==> config.mk <==
export PLATFORM = ihp-sg13g2
export DESIGN_NAME = tt_sweep_capture
export DESIGN_NICKNAME = d
export VERILOG_FILES = /design/src/rtl/tt_sweep_capture.sv
export SDC_FILE = /design/constraint.sdc
export NUM_CORES = 1
export LEC_CHECK = 0
export BUFFER_PORTS_ARGS = -buffer_cell sg13g2_buf_2
export CAP_MARGIN = 20
export CORE_MARGIN = 20
export CORE_UTILIZATION = 30
export DETAILED_ROUTE_END_ITERATION = 16
export SETUP_SLACK_MARGIN = 0.3
export SKIP_CTS_REPAIR_TIMING = 1
export SLEW_MARGIN = 20
export SYNTH_ARGS = -nofsm -noshare
export SYNTH_HDL_FRONTEND = slang
export SYNTH_SLANG_ARGS = --single-unit
==> constraint.sdc <==
create_clock -name clk -period 1.8 [get_ports clk]
set_clock_uncertainty 0.1 [all_clocks]
set_input_delay 0.18 -clock clk [delete_from_list [all_inputs] [get_ports clk]]
set_output_delay 0.18 -clock clk [all_outputs]
set_load 0.05 [all_outputs]
==> src/rtl/tt_sweep_capture.sv <==
`default_nettype none
// +------------------------------------------------------------------------+
// | tt_sweep_capture: sweeps a 3-input gate through all 8 rows and         |
// | captures its truth table (row 000 = MSB).  Rev 1.0 - initial release   |
// +------------------------------------------------------------------------+
module tt_sweep_capture #(
  parameter int DWELL_W = 8
) (
  input  logic               clk,
  input  logic               rst_n,
  input  logic               start,
  input  logic               abort,
  input  logic [DWELL_W-1:0] dwell,
  input  logic [7:0]         expected,
  output logic               in1,
  output logic               in2,
  output logic               in3,
  input  logic               gate_out,
  output logic               busy,
  output logic               done,
  output logic [7:0]         truth_table,
  output logic               match
);

  localparam int C_CNT_W = DWELL_W + 1;

  typedef enum logic [1:0] {
    IDLE  = 2'd0,
    APPLY = 2'd1,
    DONE  = 2'd2
  } state_t;

  state_t               r_state;
  state_t               w_state_next;

  logic [1:0]           r_sync;
  logic                 w_gate_s;
  logic [DWELL_W-1:0]   r_dwell;
  logic [7:0]           r_expected;
  logic [2:0]           r_idx;
  logic [C_CNT_W-1:0]   r_cnt;
  logic                 r_prime;
  logic [7:0]           r_shadow;
  logic [7:0]           w_shadow_next;
  logic [C_CNT_W-1:0]   w_last;
  logic                 w_hold_end;
  logic                 w_last_row;

  assign w_gate_s = r_sync[1];

  // Last hold cycle index is D'+1, with a dwell of 0 treated as 1.
  assign w_last     = (r_dwell == '0) ? C_CNT_W'(2)
                                      : ({1'b0, r_dwell} + C_CNT_W'(1));
  assign w_hold_end = !r_prime && (r_cnt == w_last);
  assign w_last_row = (r_idx == 3'd7);

  always_comb begin
    w_shadow_next         = r_shadow;
    w_shadow_next[~r_idx] = w_gate_s;
  end

  always_ff @(posedge clk or negedge rst_n) begin
    if (!rst_n) begin
      r_state <= IDLE;
    end else begin
      r_state <= w_state_next;
    end
  end

  always_comb begin
    w_state_next = r_state;
    case (r_state)
      IDLE: begin
        if (start) begin
          w_state_next = APPLY;
        end
      end
      APPLY: begin
        if (abort) begin
          w_state_next = IDLE;
        end else if (w_hold_end && w_last_row) begin
          w_state_next = DONE;
        end
      end
      DONE: begin
        w_state_next = IDLE;
      end
      default: begin
        w_state_next = IDLE;
      end
    endcase
  end

  // The launch cycle after start (r_prime) keeps the sweep aligned so that
  // done lands one cycle after the last capture window closes.
  always_ff @(posedge clk or negedge rst_n) begin
    if (!rst_n) begin
      r_sync      <= 2'b00;
      r_dwell     <= '0;
      r_expected  <= 8'h00;
      r_idx       <= 3'd0;
      r_cnt       <= '0;
      r_prime     <= 1'b0;
      r_shadow    <= 8'h00;
      truth_table <= 8'h00;
      match       <= 1'b0;
    end else begin
      r_sync <= {r_sync[0], gate_out};
      case (r_state)
        IDLE: begin
          if (start) begin
            r_dwell    <= dwell;
            r_expected <= expected;
            r_idx      <= 3'd0;
            r_cnt      <= '0;
            r_shadow   <= 8'h00;
            r_prime    <= 1'b1;
          end
        end
        APPLY: begin
          if (!abort) begin
            if (r_prime) begin
              r_prime <= 1'b0;
            end else if (w_hold_end) begin
              r_shadow <= w_shadow_next;
              r_cnt    <= '0;
              if (w_last_row) begin
                truth_table <= w_shadow_next;
                match       <= (w_shadow_next == r_expected);
              end else begin
                r_idx <= r_idx + 3'd1;
              end
            end else begin
              r_cnt <= r_cnt + C_CNT_W'(1);
            end
          end
        end
        default: begin
        end
      endcase
    end
  end

  assign {in1, in2, in3} = (r_state == APPLY) ? r_idx : 3'b000;
  assign busy            = (r_state != IDLE);
  assign done            = (r_state == DONE);

endmodule
`default_nettype wire

==> flow_metrics.py, run 1 <==
metrics = {
    "run_status": {
        "status": "finished clean",
    },
    "floorplan": {
        "core_mm2": 0.0161,
        "die_h_um": 169,
        "io_pins": 35,
        "core.rowCount": 33,
        "n_tap_cell": 0,
        "initial_core_util_pct": 31.2,
        "die_w_um": 169,
        "die_area_mm2": 0.0287,
    },
    "clocking": {
        "h-tree-depth": 3,
        "cts_buffer_depth": 2,
        "insertion_delay_ns": 0.23,
        "cts_tree": "done",
        "cts-root-buf": "buf_4",
        "clk_pin_slew_worst_paths_ns": 0.05,
        "numCtsBuffers": 9,
        "clkSinkCount": 50,
    },
    "worst_setup_path": {
        "reg2reg_depth": 10,
        "cp_cell_sequence": "nand4_1 > buf_2 > nor3_2 > nand3_1 > nand3_1 > nand4_1 > buf_2 > buf_2 > or4_1 > nand3_1",
        "worstPathRequired_ns": 1.82,
        "worst_path_max_delay_cell": "dfrbpq_2",
        "cp_slowest_stage_delay_ns": 0.22,
        "ff2ff_setup_slack_ns": 0.17,
        "crit_type": "reg2reg",
        "endpoint_kind": "flop",
        "r2r-end": "r_shadow[0]",
        "crit_fanout": 5,
        "crit_arrival_ns": 1.65,
        "rr_startpoint": "r_dwell[3]",
        "cp-start-kind": "flop",
    },
    "routing": {
        "drt_iter0_drc": 125,
        "final_antenna_net_count": 0,
        "routed_via_density": 6.19,
        "drc": 0,
        "wire_per_inst_um": 25.5,
        "routed_wl_um": 9470,
        "drtPass1Iterations": 4,
        "vias": 2303,
    },
    "place": {
        "finalWeightedCongestion": 0.479,
        "io_buffers": 34,
        "dp_hpwl_um": 7110,
        "place_area_mm2": 0.00540,
    },
    "yosys": {
        "yosys_most_used_dff": "dfrbpq_1",
        "synth_common_cells": "dfrbpq_1, mux2_1, nand2_1, nand4_1, nand3_1",
        "yosysWarnings": 1,
        "synth_nets": 304,
        "synth_top_cell_by_area": "dfrbpq_1",
        "ys_types": 34,
        "seq_area_frac_synth_pct": 48.7,
        "synth_top_area_share_pct": 48.7,
        "synth.ff_latch_count": 50,
        "synth_area_leaders": "dfrbpq_1, mux2_1, nand4_1, nand3_1, nand2_1",
        "yosysMostFrequentCell": "dfrbpq_1",
        "synthCells": 283,
        "synth.avg_cell_area_um2": 17.8,
        "synth.cell_area_mm2": 0.00503,
    },
    "sta": {
        "worstMarginPinSlew_ns": 0.298,
        "fin_tns_setup_ns": 0,
        "fin_crit_sh_pct": 90.4,
        "rsz0062_at_grt": "true",
        "setup_viol": 0,
        "hold_ws_ns": 0.0265,
        "report.final.slew_viol_count": 0,
        "min_period_ns": 1.63,
        "relSlewSlack_pct": 88.1,
        "finalHoldViolCount": 0,
        "drv_fanout": 0,
        "fmax_mhz": 614,
    },
    "pwr": {
        "combPwrFrac_pct": 30.6,
        "power_uw": 3640,
        "switchingPower_uw": 995,
        "pwr-share-seq_pct": 57.4,
        "pwr-share-clk_pct": 12.1,
        "p_int_uw": 2640,
        "p_per_area_mw_per_mm2": 617,
        "power.ir.vdd_worst_mv": 11.6,
        "switching_share_pct": 27.4,
        "p_leak_uw": 0.665,
    },
    "global_route": {
        "grt_pass1_vias": 2250,
        "grt_max_degree": 9,
        "grt_usage_pct": 4.39,
        "grt_pass1_wl_um": 14200,
        "overflow": 0,
        "antenna_found_initial": 0,
    },
    "min_path": {
        "hold_class": "in2reg",
        "hold_start": "dwell[1]",
        "hold_end": "r_dwell[1]",
        "holdPathStages": 3,
    },
    "flow_run": {
        "max_cap_viol_count": 0,
    },
    "final_layout": {
        "drive_gt1_share_pct": 24.7,
        "area_delta_synth_final_pct": 17.1,
        "final_area_mm2": 0.00589,
        "final_nets": 389,
        "antenna_cells": 0,
    },
}
-- per-layer routing --
metal | wire (um) | part of all wire [%] | GRT usage, % | vias up
Metal2 | 5050 | 53 | 10.9 | 1051
Metal4 | 200 | 2.1 | 0 | 0
Metal3 | 4220 | 45 | 7.07 | 36
Metal1 | - | - | - | 1216
Metal5 | 0 | 0 | 0 | -
-- stage by stage --
step | cells | utilization (%) | setup slack (ns)
after CTS | 347 | 34.5 | 0.0506
final | 372 | 36.6 | 0.172
after detailed placement | 332 | 33.5 | 0.0634
after global routing | 372 | 36.6 | 0.0860
after global placement | 332 | 33.5 | 0.116
after floorplan | 283 | - | 0.343
-- flip-flops by register name (all words and copies together) (netlist names) --
signal and flops:
match 1, r_prime 1, r_cnt 9, truth_table 8
r_idx 3, r_state 2, r_shadow 8, r_dwell 8
r_sync 2, r_expected 8
-- logic make-up (layout without fill, tap and decap cells) --
family	count (synthesis)	after routing	synth area share [%]
xor gates and xnor gates	14	14	4.04
muxes	31	31	11.3
AOI/OAI and AO/OA	27	27	5.45
DFF	50	50	48.7
and+or+nand+nor	131	131	25.5
buffers and inverters	30	119	5.05
-- area by class of cell --
type | count | area [um^2]
repair buffers | 90 | 813
inverters | 14 | 76.2
fillers | 1030 | 10200
flip-flops and latches | 50 | 2460
clock buffers | 9 | 131
multi-input cells | 203 | 2380
clock inverters | 6 | 32.7
-- worst max path at each step --
stage                from  slack [ns]        endpoint  depth (start not counted)
6_report       r_dwell[3]        0.17     r_shadow[0]                         10
5_1_grt        r_dwell[3]        0.09     r_shadow[1]                         11
4_1_cts        r_dwell[3]        0.05  truth_table[5]                          8
3_5_place_dp   r_dwell[3]        0.06  truth_table[7]                          8
3_3_place_gp   r_dwell[3]        0.12  truth_table[4]                          7
2_1_floorplan  r_dwell[3]        0.34        r_idx[1]                          7
-- cell usage in the layout (no fill, tap or decap), types with 3 or more instances in the layout --
cell type,instances
nor2b_1,5
nor3_2,3
xnor2_1,11
o21ai_1,18
nor2_2,3
or2_1,6
nand2b_1,6
nor2b_2,3
dfrbpq_2,7
mux2_1,28
buf_2,44
buf_8,3
dfrbpq_1,43
a21oi_2,4
xor2_1,3
nand4_1,23
nand3_1,21
buf_4,12
nor4_2,5
nor3_1,10
and2_1,3
nand2_1,21
mux2_2,3
inv_1,20
buf_1,39
nor2_1,10
-- power groups by stage --
stage	logic, uW	clock network, uW	registers, uW
3_3_place_gp	935	0	2080
3_5_place_dp	956	0	2100
4_1_cts	960	453	2080
2_1_floorplan	783	0	2030
6_report	1110	438	2090
5_1_grt	1200	487	2120
-- worst max-delay path: cells and delay by family, from the launching register on --
kind | cells | cell delay, ns
DFF | 1 | 0.22
and+or+nand+nor | 7 | 0.84
buffers and inverters | 3 | 0.37
Power figures use the tool's default switching activity.
==> run 2: changes to the inputs <==
Clock period 1.8 ns to 1.9 ns, I/O delays scaled along.
==> run 2 against run 1 <==
  * Design area down 2.2%
  * Sequential power down 6%
  * Hold slack worse by 0.0094 ns
  * Setup slack better by 0.14 ns
  * Critical endpoint is now r_idx[1]
  * Flip-flop and latch count unchanged
  * Sequential share of layout area up 0.88 points
  * Final cell count down 2.7%
==> flow_metrics.py, run 2 (synthesis results as in run 1) <==
metrics = {
    "global_route": {
        "grt_max_degree": 9,
        "overflow": 0,
        "antenna_found_initial": 0,
        "grt_usage_pct": 4.32,
        "grt_pass1_wl_um": 13900,
        "grt_pass1_vias": 2267,
    },
    "sta": {
        "report.final.slew_viol_count": 0,
        "min_period_ns": 1.59,
        "fmax_mhz": 628,
        "finalHoldViolCount": 0,
        "drv_fanout": 0,
        "fin_tns_setup_ns": 0,
        "rsz0062_at_grt": "true",
        "fin_crit_sh_pct": 83.8,
        "worstMarginPinSlew_ns": 0.266,
        "relSlewSlack_pct": 89.4,
        "setup_viol": 0,
    },
    "clocking": {
        "cts_tree": "done",
        "numCtsBuffers": 9,
        "insertion_delay_ns": 0.24,
        "h-tree-depth": 3,
        "clkSinkCount": 50,
        "cts_buffer_depth": 2,
        "cts-root-buf": "buf_4",
        "clk_pin_slew_worst_paths_ns": 0.05,
    },
    "floorplan": {
        "die_h_um": 169,
        "n_tap_cell": 0,
        "die_area_mm2": 0.0287,
        "die_w_um": 169,
        "core.rowCount": 33,
        "core_mm2": 0.0161,
        "initial_core_util_pct": 31.2,
        "io_pins": 35,
    },
    "final_layout": {
        "antenna_cells": 0,
        "area_delta_synth_final_pct": 14.5,
        "final_nets": 379,
        "layout_commonest_cell": "dfrbpq_1",
        "drive_gt1_share_pct": 22.7,
        "top_register": "r_cnt",
        "largest_reg_flops": 9,
        "layout_common_cells": "dfrbpq_1, buf_2, buf_1, mux2_1",
        "layout.area.seq_mm2": 0.00246,
        "nFillCells": 1047,
        "multi_input_area_mm2": 0.00236,
        "finalNonFillerCells": 362,
    },
    "routing": {
        "final_antenna_net_count": 0,
        "drtPass1Iterations": 4,
        "routed_wl_um": 9170,
        "wire_per_inst_um": 25.3,
        "route.metal3.wl_um": 4100,
        "drt-metal2-wl_um": 4920,
        "drc": 0,
        "dr_wl_metal4_um": 123,
        "drt_iter0_drc": 56,
        "vias": 2240,
        "routed_via_density": 6.19,
    },
    "pwr": {
        "power.ir.vdd_worst_mv": 8.84,
        "p_leak_uw": 0.670,
        "p_per_area_mw_per_mm2": 580,
    },
    "place": {
        "io_buffers": 34,
        "finalWeightedCongestion": 0.481,
        "dp_hpwl_um": 6970,
        "place_inst": 329,
    },
    "worst_setup_path": {
        "crit_arrival_ns": 1.61,
        "cp-start-kind": "flop",
        "crit_type": "reg2reg",
        "endpoint_kind": "flop",
        "crit_fanout": 6,
        "worstPathRequired_ns": 1.92,
    },
    "flow_run": {
        "max_cap_viol_count": 0,
    },
    "min_path": {
        "hold_class": "in2reg",
    },
    "run_status": {
        "status": "finished clean",
    },
}
[run 2: changes by cell type in the layout (fill, tap and decap cells not counted)]
| cell | previous run | this run |
|---|---|---|
| dfrbpq_1 | 43 | 45 |
| nor2b_2 | 3 | 1 |
| and4_2 | 1 | 0 |
| dfrbpq_2 | 7 | 5 |
| and4_1 | 2 | 3 |
| a21oi_2 | 4 | 3 |
| a21oi_1 | 2 | 3 |
| nand2_1 | 21 | 23 |
| buf_8 | 3 | 1 |
| nor2b_1 | 5 | 7 |
| nand2_2 | 2 | 0 |
| buf_1 | 39 | 31 |
[run 2: per-layer routing]
metal	part of all wire (%)	track usage, %	vias up
Metal2	54	10.5	1004
Metal3	45	7.15	36
Metal4	1.3	0	2
Metal1	-	-	1198
Metal5	0.26	0	-
[run 2: worst paths after layout]
check	startpoint	end	slack [ns]	depth (start not counted)
worst max-delay path	r_cnt[2]	r_idx[1]	0.31	9
worst min-delay path	dwell[1]	r_dwell[1]	0.02	3
min in group asynchronous	rst_n	truth_table[0]	0.08	1
worst min register to register	r_sync[0]	r_sync[1]	0.11	0
worst max register to register	r_cnt[2]	r_idx[1]	0.31	9
max in group asynchronous	rst_n	r_dwell[1]	1.07	3
[run 2: final cells by class]
type / count / share of cell area (%)
sequential: 50 / 42.7
timing repair buffer: 80 / 12.3
multi-input combinational: 203 / 40.9
clock inverter: 6 / 0.567
clock buffer: 9 / 2.27
inverter: 14 / 1.32
[run 2: critical path, cell delays in order (launching register included)]
cell and delay, ns:
dfrbpq_1 0.27, nand2b_1 0.12, mux2_1 0.13, o21ai_1 0.17
o21ai_1 0.09, buf_4 0.10, nor4_2 0.14, buf_2 0.15
and4_1 0.16, nor3_2 0.04
[run 2: power by group]
group / total (uW) / internal (uW) / switching [uW]
combinational: 953 / 466 / 487
sequential: 1970 / 1790 / 183
clock: 417 / 184 / 233
[run 2: through the flow]
stage               power, uW  util, %  hold slack [ns]  instance area, um^2  setup WS (ns)
floorplan                2660        -           0.0836                 5030          0.443
global placement         2850     33.3           0.0839                 5370          0.203
detailed placement       2870     33.3           0.0891                 5370          0.126
CTS                      3290     34.3          -0.0699                 5530          0.102
global route             3520     35.8          0.00444                 5760          0.228
finish                   3340     35.8           0.0171                 5760          0.309
==> run 3: changes to the inputs <==
Clock period 1.9 ns to 1.4 ns, I/O delays scaled along.
==> run 3 against run 2 <==
  * The flow now finishes with violations (setup timing)
  * Die area unchanged
  * Core utilization up 5.9 points
  * Wire length up 6.6%
  * Sequential power up 33%
  * Setup slack worse by 0.47 ns
  * Highest routed layer is now Metal4
==> flow_metrics.py, run 3 (synthesis results as in run 1) <==
metrics = {
    "clocking": {
        "numCtsBuffers": 9,
        "insertion_delay_ns": 0.24,
        "h-tree-depth": 3,
        "cts-root-buf": "buf_4",
        "clk_pin_slew_worst_paths_ns": 0.05,
        "clkSinkCount": 50,
        "cts_tree": "done",
        "cts_buffer_depth": 2,
    },
    "floorplan": {
        "initial_core_util_pct": 31.2,
        "n_tap_cell": 0,
        "io_pins": 35,
        "die_h_um": 169,
        "die_w_um": 169,
        "core_mm2": 0.0161,
        "die_area_mm2": 0.0287,
        "core.rowCount": 33,
    },
    "routing": {
        "drtPass1Iterations": 4,
        "final_antenna_net_count": 0,
        "drt_iter0_drc": 144,
        "routed_via_density": 5.75,
        "vias": 2459,
        "drc": 0,
        "wire_per_inst_um": 22.8,
        "routed_wl_um": 9780,
    },
    "worst_setup_path": {
        "rr_startpoint": "r_dwell[3]",
        "worstPathRequired_ns": 1.42,
        "endpoint_kind": "flop",
        "reg2reg_depth": 9,
        "cp-start-kind": "flop",
        "ff2ff_setup_slack_ns": -0.16,
        "crit_arrival_ns": 1.58,
        "crit_type": "reg2reg",
        "crit_fanout": 8,
        "r2r-end": "truth_table[3]",
    },
    "final_layout": {
        "drive_gt1_share_pct": 24.8,
        "final_area_mm2": 0.00671,
        "layout_commonest_cell": "buf_1",
        "largest_reg_flops": 9,
        "fin_util_pct": 41.7,
        "nFillCells": 997,
        "layout_common_cells": "buf_1, buf_2, dfrbpq_1, mux2_1",
        "antenna_cells": 0,
        "final_nets": 444,
        "top_register": "r_cnt",
        "area_delta_synth_final_pct": 33.4,
    },
    "run_status": {
        "status": "finished, violations left",
        "violations": "setup timing",
    },
    "pwr": {
        "p_per_area_mw_per_mm2": 758,
        "p_leak_uw": 0.629,
        "power.ir.vdd_worst_mv": 7.31,
        "power_uw": 5080,
    },
    "sta": {
        "worstMarginPinSlew_ns": 0.242,
        "report.final.slew_viol_count": 0,
        "fin_crit_sh_pct": 112,
        "hold_ws_ns": 0.0394,
        "relSlewSlack_pct": 90.4,
        "rsz0062_at_grt": "true",
        "setup_ws_ns": -0.163,
        "fmax_mhz": 640,
        "setup_viol": 30,
        "drv_fanout": 0,
        "finalHoldViolCount": 0,
        "min_period_ns": 1.56,
    },
    "place": {
        "place_area_mm2": 0.00586,
        "dpl_worst_slack_ns": -0.256,
        "finalWeightedCongestion": 0.485,
        "dp_hpwl_um": 7550,
        "io_buffers": 34,
    },
    "global_route": {
        "antenna_found_initial": 0,
        "grt_max_degree": 9,
        "grt_usage_pct": 4.67,
        "grt_pass1_wl_um": 15100,
        "grt_pass1_vias": 2449,
        "overflow": 0,
    },
    "flow_run": {
        "max_cap_viol_count": 0,
    },
    "min_path": {
        "hold_class": "in2async",
    },
}
-- run 3: layout make-up --
cell class | instances | area [um^2] | share of cell area [%]
flip-flops and latches | 50 | 2470 | 36.8
multi-input cells | 203 | 2390 | 35.7
repair buffers | 145 | 1600 | 23.9
clock buffers | 10 | 138 | 2.06
inverters | 14 | 76.2 | 1.14
clock inverters | 6 | 32.7 | 0.487
-- run 3: worst max path at each step --
stage | start | to | cells past startpoint
floorplan | r_dwell[3] | match | 8
global placement | r_dwell[2] | r_idx[1] | 9
detailed placement | r_dwell[2] | r_idx[1] | 9
CTS | r_dwell[2] | r_idx[1] | 9
global route | r_dwell[1] | r_cnt[3] | 11
finish | r_dwell[3] | truth_table[3] | 9
-- run 3: routing by layer --
metal | wire (um) | global-route usage (%)
Metal5 | 0 | 0
Metal4 | 252 | 0.0161
Metal3 | 4290 | 7.39
Metal2 | 5240 | 11.8
-- run 3: worst max-delay path: stages, from the launching register on --
cell and delay (ns):
dfrbpq_2 0.21, buf_8 0.08, nor4_2 0.15, nand4_1 0.16, a21oi_2 0.10, o21ai_1 0.09, buf_1 0.09, nor4_2 0.17
buf_8 0.14, mux2_1 0.16
-- run 3: stage by stage --
| step | setup TNS [ns] | cells |
|---|---|---|
| detailed placement | -5.05 | 381 |
| global route | -6.75 | 428 |
| CTS | -5.49 | 397 |
| floorplan | -0.332 | 283 |
| finish | -3.97 | 428 |
| global placement | -2.86 | 381 |
-- run 3: report_power, final --
part	switching, uW	total [uW]	internal (uW)
registers	189	2620	2430
logic	846	1870	1030
clock network	330	588	258
